File: config.mk
export PLATFORM = asap7
export DESIGN_NAME = eth_reset_sequencer
export DESIGN_NICKNAME = d
export VERILOG_FILES = /design/src/rtl/eth_reset_sequencer.sv
export SDC_FILE = /design/constraint.sdc
export NUM_CORES = 1
export LEC_CHECK = 0
export BUFFER_PORTS_ARGS = -buffer_cell BUFx2_ASAP7_75t_R
export CORE_MARGIN = 1.5
export CORE_UTILIZATION = 54
export CORNER = TC
export DETAILED_ROUTE_END_ITERATION = 12
export HOLD_SLACK_MARGIN = 12.0
export PLACE_DENSITY_LB_ADDON = 0.1
export SYNTH_ARGS = -nofsm -noshare
export SYNTH_HDL_FRONTEND = slang
export SYNTH_SLANG_ARGS = --single-unit
File: constraint.sdc
# times in ps, capacitances in fF
create_clock -name i_clk -period 280 [get_ports i_clk]
set_clock_uncertainty 10 [all_clocks]
set_input_delay 56 -clock i_clk [delete_from_list [all_inputs] [get_ports i_clk]]
set_output_delay 56 -clock i_clk [all_outputs]
set_load 5 [all_outputs]
File: src/rtl/eth_reset_sequencer.sv
// eth_reset_sequencer: synchronizes board reset and PLL lock, then releases the
// PHY, MAC and UDP/IP stack resets in order with programmable hold/settle times.
// A software re-sequence request in RUN replays the release order and ends in a
// one-cycle acknowledge.
// Optional feature: define RST_LOCK_LOSS_EN to fall back to WAIT_LOCK when the
// PLL loses lock while in RUN (a pending software request is then dropped).
module eth_reset_sequencer #(
  parameter int PHY_RST_CYCLES   = 1000,
  parameter int PHY_WAIT_CYCLES  = 5000,
  parameter int STAGE_GAP_CYCLES = 16
) (
  input  logic i_clk,
  input  logic i_reset,
  input  logic i_pll_locked,
  input  logic i_sw_rst_req,
  output logic o_phy_rst_n,
  output logic o_mac_rst_n,
  output logic o_stack_rst_n,
  output logic o_rst_done,
  output logic o_sw_rst_ack
);

  localparam int MAX_AB     = (PHY_RST_CYCLES > PHY_WAIT_CYCLES) ? PHY_RST_CYCLES : PHY_WAIT_CYCLES;
  localparam int MAX_CYCLES = (MAX_AB > STAGE_GAP_CYCLES) ? MAX_AB : STAGE_GAP_CYCLES;
  localparam int CNT_W      = $clog2(MAX_CYCLES) + 1;

  // Counter load values: a stage lasting N cycles starts at N-1 and exits at 0.
  localparam logic [CNT_W-1:0] PHY_RST_LOAD  = CNT_W'(PHY_RST_CYCLES - 1);
  localparam logic [CNT_W-1:0] PHY_WAIT_LOAD = CNT_W'(PHY_WAIT_CYCLES - 1);
  localparam logic [CNT_W-1:0] GAP_LOAD      = CNT_W'(STAGE_GAP_CYCLES - 1);
  localparam logic [CNT_W-1:0] CNT_ONE       = CNT_W'(1);

  typedef enum logic [2:0] {
    WAIT_LOCK,
    PHY_RST,
    PHY_WAIT,
    MAC_REL,
    RUN
  } state_t;

  logic [1:0]       rst_pipe;
  logic             rst_n;
  logic [1:0]       lock_pipe;
  logic             lock_sync;
  logic             run_lock_lost;

  state_t           state;
  state_t           state_next;
  logic [CNT_W-1:0] count;
  logic [CNT_W-1:0] count_next;
  logic             pending;
  logic             pending_next;
  logic             phy_next;
  logic             mac_next;
  logic             stack_next;
  logic             done_next;
  logic             ack_next;

  // Reset synchronizer: asserts immediately with i_reset, releases after two clock edges.
  always_ff @(posedge i_clk or negedge i_reset) begin
    if (!i_reset) begin
      rst_pipe <= 2'b00;
    end else begin
      rst_pipe <= {rst_pipe[0], 1'b1};
    end
  end

  assign rst_n = rst_pipe[1];

  // PLL lock synchronizer, held clear while the internal reset is active.
  always_ff @(posedge i_clk or negedge rst_n) begin
    if (!rst_n) begin
      lock_pipe <= 2'b00;
    end else begin
      lock_pipe <= {lock_pipe[0], i_pll_locked};
    end
  end

  assign lock_sync = lock_pipe[1];

`ifdef RST_LOCK_LOSS_EN
  assign run_lock_lost = !lock_sync;
`else
  assign run_lock_lost = 1'b0;
`endif

  // Next-state, counter, pending flag and registered-output values.
  always_comb begin
    state_next   = state;
    count_next   = count;
    pending_next = pending;
    ack_next     = 1'b0;

    if (count != '0) begin
      count_next = count - CNT_ONE;
    end

    unique case (state)
      WAIT_LOCK: begin
        if (lock_sync) begin
          state_next = PHY_RST;
          count_next = PHY_RST_LOAD;
        end
      end
      PHY_RST: begin
        if (!lock_sync) begin
          state_next = WAIT_LOCK;
          count_next = '0;
        end else if (count == '0) begin
          state_next = PHY_WAIT;
          count_next = PHY_WAIT_LOAD;
        end
      end
      PHY_WAIT: begin
        if (!lock_sync) begin
          state_next = WAIT_LOCK;
          count_next = '0;
        end else if (count == '0) begin
          state_next = MAC_REL;
          count_next = GAP_LOAD;
        end
      end
      MAC_REL: begin
        if (!lock_sync) begin
          state_next = WAIT_LOCK;
          count_next = '0;
        end else if (count == '0) begin
          state_next   = RUN;
          count_next   = '0;
          ack_next     = pending;
          pending_next = 1'b0;
        end
      end
      RUN: begin
        if (run_lock_lost) begin
          state_next   = WAIT_LOCK;
          count_next   = '0;
          pending_next = 1'b0;
        end else if (i_sw_rst_req) begin
          state_next   = PHY_RST;
          count_next   = PHY_RST_LOAD;
          pending_next = 1'b1;
        end
      end
      default: begin
        state_next = WAIT_LOCK;
        count_next = '0;
      end
    endcase

    phy_next   = (state_next == PHY_WAIT) || (state_next == MAC_REL) || (state_next == RUN);
    mac_next   = (state_next == MAC_REL) || (state_next == RUN);
    stack_next = (state_next == RUN);
    done_next  = (state_next == RUN);
  end

  // State, counter, pending flag and output registers.
  always_ff @(posedge i_clk or negedge rst_n) begin
    if (!rst_n) begin
      state         <= WAIT_LOCK;
      count         <= '0;
      pending       <= 1'b0;
      o_phy_rst_n   <= 1'b0;
      o_mac_rst_n   <= 1'b0;
      o_stack_rst_n <= 1'b0;
      o_rst_done    <= 1'b0;
      o_sw_rst_ack  <= 1'b0;
    end else begin
      state         <= state_next;
      count         <= count_next;
      pending       <= pending_next;
      o_phy_rst_n   <= phy_next;
      o_mac_rst_n   <= mac_next;
      o_stack_rst_n <= stack_next;
      o_rst_done    <= done_next;
      o_sw_rst_ack  <= ack_next;
    end
  end

endmodule

==> results by group, run 1 <==
Logic synthesis
  – Compound-Gate Fraction of Synth Area: 0.164
  – Syn Inst Count: 130
  – Post-synthesis adder-cell area fraction: 0
  – Synth Warn #: 1
  – Ys flop type: DFFASRHQNx1
  – XOR/XNOR Fraction of Synth Area: 0.0562
  – Main combinational cell family by area after synthesis: simple AND/OR/NAND/NOR gates
  – Distinct cells, synth: 30
  – Async S/R FF share, synth: 1.00
  – Synth Register Bits: 25
  – Mean post-synth cell area: 0.154 um^2
  – Simple-Gate Fraction of Synth Area: 0.253
  – Mapped Area: 20.0 um^2
  – Part of the Yosys area used for sequential elements: 0.475

Final layout
  – Synthesis-to-finish area growth: 24.8%
  – N_diodes: 0
  – Post-Layout Cell Count: 230
  – Final net count: 191
  – Share of cells above drive strength 1: 0.403

Run status
  – Outcome: complete, no violations

GRT
  – Vias in the first global route: 1283
  – Largest net degree at the start of global routing: 24
  – First-pass GRT wire length: 576 um
  – GRT Util Overall: 0.0563
  – GRT overflow: 0

Setup path
  – CP Capture Type: flop
  – Setup CP Type: reg -> reg
  – Max FO, Critical Path: 12
  – Worst EP required: 323 ps
  – Worst Setup Start Kind: flop
  – Arr. time, crit path: 318 ps

Job
  – Max cap viols: 0

CTS
  – CTS tree: built
  – Total CTS buffers: 3
  – Root buffer cell: BUFx2
  – H-tree Lvls: 1
  – Clock transition at path regs: 43 ps
  – Clock Sinks: 25
  – Clock latency on the worst-skew pair: 50 ps
  – Clock Tree Buf Depth: 2

Die
  – Core Region: 35.9 um^2
  – Ports: 9
  – DIE HEIGHT: 9.08 um
  – Rows: 22
  – Starting Density: 0.556
  – Die W: 9.08 um
  – Die Area: 82.4 um^2

Drt
  – WL final: 349 um
  – DRC viols: 0
  – Final ANT Viol Nets: 0
  – Wirelength per Cell: 1.52 um
  – Avg Vias per Cell: 6.00
  – Via count: 1379
  – DRT Pass-1 Iters: 4
  – Iter 0 DRT Violations: 26

Timing
  – Slew Limit Fails: 0
  – Final worst setup slack: 4.60 ps
  – RSZ-0062 raised after global routing: false
  – Final period util: 0.984
  – Least-Margin Pin Slew: 188 ps
  – Relative slew slack: 0.412
  – Fmax: 3630 MHz
  – # setup viols final: 0
  – Min Tclk post-route: 275 ps
  – Final hold vios: 0
  – Final TNS setup: 0 ps

Worst hold path
  – Min-delay worst type: in -> async

Placed design
  – Post-Place Cells: 219
  – Port bufs: 8
  – DP HPWL: 280 um
  – Pre-CTS setup slack: 6.90 ps
  – Gpl congestion: 0.505

Power
  – Max IR drop VDD: 0.00370 V
  – Pleak: 0.0191 uW
  – Pwr per Cell Area: 11000 mW/mm^2
-- sequential cells by signal (all words and copies together), names as in the netlist --
register and count:
count 14, lock_pipe 2, o_mac_rst_n 1, o_phy_rst_n 1, o_rst_done 1, o_sw_rst_ack 1
pending 1, rst_pipe 2, state 2
-- cell families (layout without fill, tap and decap cells) --
family / Yosys count / count (layout)
compound gates: 30 / 30
other cells: 1 / 26
buf+inv: 18 / 49
simple gates: 49 / 49
flops: 25 / 25
xor+xnor: 7 / 7
-- final timing paths --
check                             start            to  depth (start not counted)  slack [ps]
max in group asynchronous   rst_pipe[1]      state[0]                          1         142
setup reg to reg              count[11]      count[9]                          5           5
hold / removal                  i_reset   rst_pipe[0]                          4          21
setup / recovery              count[11]      count[9]                          5           5
hold reg to reg            lock_pipe[0]  lock_pipe[1]                          1          36
min in group i_clk         i_pll_locked  lock_pipe[0]                          3          24
-- layout by cell type (no fill, tap or decap), drive strengths merged --
cell and n:
OR2 4, OA211 1, OAI21 1, AND5 3, AND2 13, DFFASRHQN 25
AND4 6, INV 14, OR3 5, NOR2 6, OA22 3, TIEHI 26
AO32 4, AOI21 6, XNOR2 5, AO21 10, AO221 1, OR4 1
OA21 4, NAND2 5, XOR2 2, AND3 4, NAND3 2, BUF 35
-- layer usage --
layer | GRT usage | routed length, um
M2 | 0.118 | 126
M3 | 0.124 | 187
M4 | 0.0139 | 27
M5 | 0.0160 | 8
M6 | 0 | 0
M7 | 0 | 0
-- power by group --
| part | internal [uW] | switching (uW) | total, uW |
|---|---|---|---|
| Clock | 14.6 | 30.8 | 45.4 |
| Combinational | 66.0 | 50.5 | 117 |
| Sequential | 99.5 | 11.2 | 111 |
| Total | 180 | 92.5 | 273 |
-- through the flow --
stage                      util  hold slack, ps  total power (uW)  cell area [um^2]
after floorplan               -            24.8               197              21.1
after global placement    0.668            37.6               226              24.0
after detailed placement  0.668            38.4               228              24.0
after CTS                 0.689            22.0               272              24.8
after global routing      0.693            20.8               281              24.9
final                     0.693            21.5               273              24.9
-- synth_stat cells (all sizes together) (2+ instances only) --
cell type / count / area (um^2)
AO32: 4 / 0.467
BUF: 4 / 0.365
XOR2: 2 / 0.321
XNOR2: 5 / 0.802
NAND3: 2 / 0.321
DFFASRHQN: 25 / 9.48
OA21: 4 / 0.408
NAND2: 5 / 0.437
AND4: 6 / 0.671
OR2: 4 / 0.496
OR3: 5 / 0.437
AND5: 3 / 0.525
AND3: 4 / 0.350
AOI21: 6 / 0.700
INV: 14 / 0.612
AND2: 13 / 1.14
NOR2: 6 / 0.583
OA22: 3 / 0.437
AO21: 10 / 0.875
-- worst max-delay path, stage by stage, from the launching register on --
cell	delay, ps
DFFASRHQNx1	75
AND5x2	43
AND4x2	58
OR2x4	40
NAND2x1	13
AO221x2	36
-- layout make-up --
cell class | count | area (um^2)
Fill cell | 203 | 11.0
Multi-Input combinational cell | 86 | 9.58
Sequential cell | 25 | 9.48
Timing Repair Buffer | 31 | 2.52
Tap cell | 44 | 1.28
Tie cell | 26 | 1.14
Inverter | 14 | 0.612
Clock buffer | 4 | 0.292
-- repair_timing --
action / in CTS / in global routing
endpoints found under the setup margin: 2 / 1
pin swaps: 0 / 0
hold endpoints to repair: 3 / 0
gates resized for setup: 0 / 1
hold buffers: 5 / 0
setup buffers: 1 / 1
(Power assumes the default switching activity.)
==> run 2, diff against run 1 <==
--- a/config.mk
+++ b/config.mk
@@ -11,7 +11,7 @@
 export CORNER = TC
 export DETAILED_ROUTE_END_ITERATION = 12
 export HOLD_SLACK_MARGIN = 12.0
-export PLACE_DENSITY_LB_ADDON = 0.1
+export PLACE_DENSITY = 0.85
 export SYNTH_ARGS = -nofsm -noshare
 export SYNTH_HDL_FRONTEND = slang
 export SYNTH_SLANG_ARGS = --single-unit
==> run 2 against run 1 <==
Net effect: sequential cell count stayed put; cell area decreased by 0.94%; via count is 2.5% higher; clock power fell by 0.9%; register-to-register slack barely moved; critical path type unchanged; largest power group unchanged.
==> results by group, run 2 (same netlist as run 1, synthesis figures left out) <==
Placed design
  – Gpl congestion: 0.497
  – Placed cell area: 23.8 um^2
  – Port bufs: 8
  – DP HPWL: 283 um
  – Pre-CTS setup slack: 6.82 ps

Worst hold path
  – Hold path depth: 3
  – Hold Crit Start: i_pll_locked
  – Min-delay worst type: in -> reg
  – Worst Hold End: lock_pipe[0]

Setup path
  – Arr. time, crit path: 300 ps
  – Setup CP Type: reg -> reg
  – R2R depth: 5
  – Worst reg-to-reg setup slack: 5 ps
  – Slowest CP cell: DFFASRHQNx1
  – CP Capture Type: flop
  – Worst EP required: 305 ps
  – Crit-path max cell delay: 66 ps
  – RR Endpoint: count[4]
  – CP most frequent cell: AND4x2
  – Worst Setup Start Kind: flop
  – R2r startpoint: count[2]
  – Max FO, Critical Path: 12
  – Crit-path cells: AND4x2 > AND4x2 > NOR2x1 > XNOR2x2 > AND2x2

Die
  – Die W: 9.08 um
  – Rows: 22
  – Starting Density: 0.556
  – Die Area: 82.4 um^2
  – Ports: 9
  – DIE HEIGHT: 9.08 um
  – Core Region: 35.9 um^2

Final layout
  – Final net count: 189
  – Share of cells above drive strength 1: 0.391
  – Synthesis-to-finish area growth: 23.6%
  – Largest reg by FF count: count
  – Max FFs per register: 14
  – Most common cell after layout, fill and taps aside: TIEHIx1
  – Cell area after layout: 24.7 um^2
  – Final-layout fill cell count: 155
  – Most frequent cells in the layout: TIEHIx1, DFFASRHQNx1, BUFx2
  – N_diodes: 0

Timing
  – Final worst setup slack: 5.21 ps
  – Relative slew slack: 0.414
  – Final hold vios: 0
  – Fmax: 3640 MHz
  – Slew Limit Fails: 0
  – Final period util: 0.981
  – Min Tclk post-route: 275 ps
  – # setup viols final: 0
  – Least-Margin Pin Slew: 187 ps

CTS
  – Clock Tree Buf Depth: 2
  – Clock latency on the worst-skew pair: 50 ps
  – Total CTS buffers: 3
  – H-tree Lvls: 1
  – # resized after CTS: 0
  – CTS tree: built
  – Clock Sinks: 25
  – Clock transition at path regs: 40 ps
  – Root buffer cell: BUFx2

GRT
  – First-pass GRT wire length: 592 um
  – GRT Util Overall: 0.0574
  – GRT overflow: 0
  – Largest net degree at the start of global routing: 24
  – Vias in the first global route: 1337

Power
  – Max IR drop VDD: 0.00353 V
  – Total power: 271 uW
  – Pleak: 0.0186 uW
  – Pwr per Cell Area: 11000 mW/mm^2

Drt
  – Via count: 1414
  – Iter 0 DRT Violations: 34
  – WL final: 362 um
  – Avg Vias per Cell: 6.20
  – DRC viols: 0
  – Final ANT Viol Nets: 0
  – Wirelength per Cell: 1.59 um
  – DRT Pass-1 Iters: 3

Job
  – Max cap viols: 0

Run status
  – Outcome: complete, no violations
==> run 2: where the power goes <==
group          total [uW]  switching, uW  leakage (uW)  internal (uW)
combinational         116           50.6        0.0142           65.0
sequential            110           10.7       0.00412           99.5
clock                45.0           30.3      0.000273           14.6
total                 271           91.6        0.0186            179
==> run 2: worst max-delay path: cells and delay by family (launching register included) <==
kind / cells / cell delay [ps]
AND/OR/NAND/NOR: 4 / 151
flip-flops: 1 / 66
XOR/XNOR: 1 / 33
==> run 2: through the flow <==
stage	TNS, ps	std cells	util	hold slack, ps
global placement	0	216	0.661	37.8
finish	0	228	0.687	25.2
floorplan	0	155	-	24.8
detailed placement	0	216	0.661	38.8
global route	-0.201	228	0.687	22.2
CTS	0	226	0.682	23.7
==> run 2: worst max-delay path by stage <==
stage,slack (ps),from,end,cells past startpoint
floorplan,5,count[0],count[12],5
CTS,5,count[12],count[11],6
global placement,12,count[12],count[11],6
global route,-0.2,count[0],count[9],5
finish,5,count[2],count[4],5
detailed placement,7,count[3],count[9],5
==> run 2: final cells by class <==
type,count,area (um^2),area share
Inverter,14,0.612,0.0248
Clock buffer,4,0.292,0.0118
Tie cell,26,1.14,0.0461
Timing Repair Buffer,29,2.35,0.0952
Sequential cell,25,9.48,0.384
Tap cell,44,1.28,0.0520
Multi-Input combinational cell,86,9.52,0.386
==> run 2: what timing repair did <==
item	in CTS	in global routing
pin swaps	0	1
endpoints found under the hold margin	3	0
gates cloned	0	0
endpoints found under the setup margin	2	3
hold buffers	5	0
setup buffers	1	2
==> run 2: routing by layer <==
layer  vias up  track usage  part of all wire  wire length [um]
M1         530            -                 -                 -
M2         781        0.115              0.33               119
M3          93        0.132              0.56               204
M4          10       0.0154             0.088                32
M5           0       0.0144             0.017                 6
M6           0            0                 0                 0
M7           -            0                 0                 0
==> run 3, diff against run 2 <==
--- a/config.mk
+++ b/config.mk
@@ -6,12 +6,11 @@
 export NUM_CORES = 1
 export LEC_CHECK = 0
 export BUFFER_PORTS_ARGS = -buffer_cell BUFx2_ASAP7_75t_R
-export CORE_MARGIN = 1.5
-export CORE_UTILIZATION = 54
+export CORE_UTILIZATION = 60
 export CORNER = TC
 export DETAILED_ROUTE_END_ITERATION = 12
 export HOLD_SLACK_MARGIN = 12.0
-export PLACE_DENSITY = 0.85
+export PLACE_DENSITY = 0.89
 export SYNTH_ARGS = -nofsm -noshare
 export SYNTH_HDL_FRONTEND = slang
 export SYNTH_SLANG_ARGS = --single-unit
==> constraint.sdc (replaced) <==
# times in ps, capacitances in fF
create_clock -name i_clk -period 325 [get_ports i_clk]
set_clock_uncertainty 10 [all_clocks]
set_input_delay 65 -clock i_clk [delete_from_list [all_inputs] [get_ports i_clk]]
set_output_delay 65 -clock i_clk [all_outputs]
set_load 5 [all_outputs]
==> run 3 against run 2 <==
Net effect: clock power is 15% lower; core utilization is 3.3 points higher; non-clock buffer count is 14 lower; sequential share of layout area is 2.2 points higher; die area is 27% lower; setup slack better by 17 ps; sequential power is 8% lower; largest cell class is now registers; highest routed layer unchanged.
==> results by group, run 3 (same netlist as run 1, synthesis figures left out) <==
Final layout
  – Share of cells above drive strength 1: 0.341
  – Final core occ: 0.719
  – Most frequent cells in the layout: TIEHIx1, DFFASRHQNx1, BUFx2
  – Cell area after layout: 23.3 um^2
  – Largest reg by FF count: count
  – Most common cell after layout, fill and taps aside: TIEHIx1
  – Final net count: 175
  – N_diodes: 0
  – Max FFs per register: 14
  – Synthesis-to-finish area growth: 16.9%

Setup path
  – CP Capture Type: flop
  – R2R depth: 5
  – R2r startpoint: count[9]
  – Setup CP Type: reg -> reg
  – RR Endpoint: count[4]
  – Worst Setup Start Kind: flop
  – Worst reg-to-reg setup slack: 22 ps
  – Crit-path cells: AND5x2 > AND4x2 > NOR2x1 > XNOR2x2 > AND2x2
  – Max FO, Critical Path: 12
  – Arr. time, crit path: 326 ps
  – Slowest CP cell: DFFASRHQNx1
  – Crit-path max cell delay: 82 ps
  – Worst EP required: 348 ps

Drt
  – WL final: 330 um
  – Avg Vias per Cell: 6.25
  – Final ANT Viol Nets: 0
  – Via count: 1324
  – DRT Pass-1 Iters: 3
  – Iter 0 DRT Violations: 43
  – Wirelength per Cell: 1.56 um
  – DRC viols: 0

GRT
  – GRT busiest layer: M3
  – GRT Util Overall: 0.0734
  – First-pass GRT wire length: 555 um
  – Largest net degree at the start of global routing: 24
  – Routing usage on M2: 0.150
  – GRT overflow: 0
  – Vias in the first global route: 1275
  – M3 Use GR: 0.166
  – M4 usage: 0.0161

CTS
  – # resized after CTS: 0
  – Clock transition at path regs: 41 ps
  – CTS tree: built
  – Hold buffer count at cts: 3
  – Post-CTS Setup Inserts: 0
  – Root buffer cell: BUFx2
  – Clock Tree Buf Depth: 2
  – Clock Sinks: 25
  – H-tree Lvls: 1
  – Clock latency on the worst-skew pair: 50 ps
  – Total CTS buffers: 3

Placed design
  – DP HPWL: 257 um
  – Port bufs: 8
  – Gpl congestion: 0.522
  – Placed cell area: 22.8 um^2

Timing
  – Least-Margin Pin Slew: 189 ps
  – # setup viols final: 0
  – Fmax: 3310 MHz
  – Relative slew slack: 0.410
  – Min Tclk post-route: 303 ps
  – RSZ-0062 raised after global routing: false
  – Final TNS setup: 0 ps
  – Final period util: 0.931
  – Final hold vios: 0
  – Slew Limit Fails: 0
  – Final hold slack: 19.9 ps

Power
  – Max IR drop VDD: 0.00733 V
  – Total power: 219 uW
  – Pwr per Cell Area: 9370 mW/mm^2
  – Pleak: 0.0162 uW

Job
  – Max cap viols: 0

Run status
  – Outcome: complete, no violations

Die
  – Core Region: 32.5 um^2
  – DIE HEIGHT: 7.77 um
  – Starting Density: 0.615
  – Die W: 7.77 um
  – Die Area: 60.3 um^2
  – Rows: 21
  – Ports: 9

Worst hold path
  – Min-delay worst type: in -> async
[run 3: critical path, delay by kind of cell, from the launching register on]
| kind | cells | cell delay (ps) |
|---|---|---|
| flip-flops | 1 | 82 |
| AND/OR/NAND/NOR | 4 | 159 |
| XOR/XNOR | 1 | 32 |
[run 3: final cells by class]
cell class	count	area [um^2]
Clock buffer	4	0.292
Fill cell	151	9.11
Tie cell	26	1.14
Sequential cell	25	9.48
Inverter	14	0.612
Timing Repair Buffer	15	1.14
Tap cell	42	1.22
Multi-Input combinational cell	86	9.46
[run 3: worst max path at each step]
stage / startpoint / to / cells past startpoint
after global routing: count[9] / count[4] / 5
after global placement: count[9] / count[9] / 5
after CTS: count[9] / count[4] / 5
final: count[9] / count[4] / 5
after detailed placement: count[9] / count[9] / 5
after floorplan: count[0] / count[12] / 5
[run 3: metrics by stage]
step           instances  worst slack (ps)
3_5_place_dp         204              29.2
3_3_place_gp         204              33.5
2_1_floorplan        155              42.6
6_report             212              22.4
4_1_cts              211              25.8
5_1_grt              212              15.8
[run 3: routing by layer]
layer,wire length [um],up-vias
M6,0,0
M7,0,-
M3,178,83
M5,9,0
M2,113,726
M1,-,502
M4,28,13
[run 3: report_power, final]
part / internal, uW / total (uW) / switching (uW)
Clock: 12.6 / 38.3 / 25.7
Combinational: 45.0 / 79.8 / 34.8
Sequential: 85.9 / 101 / 14.7
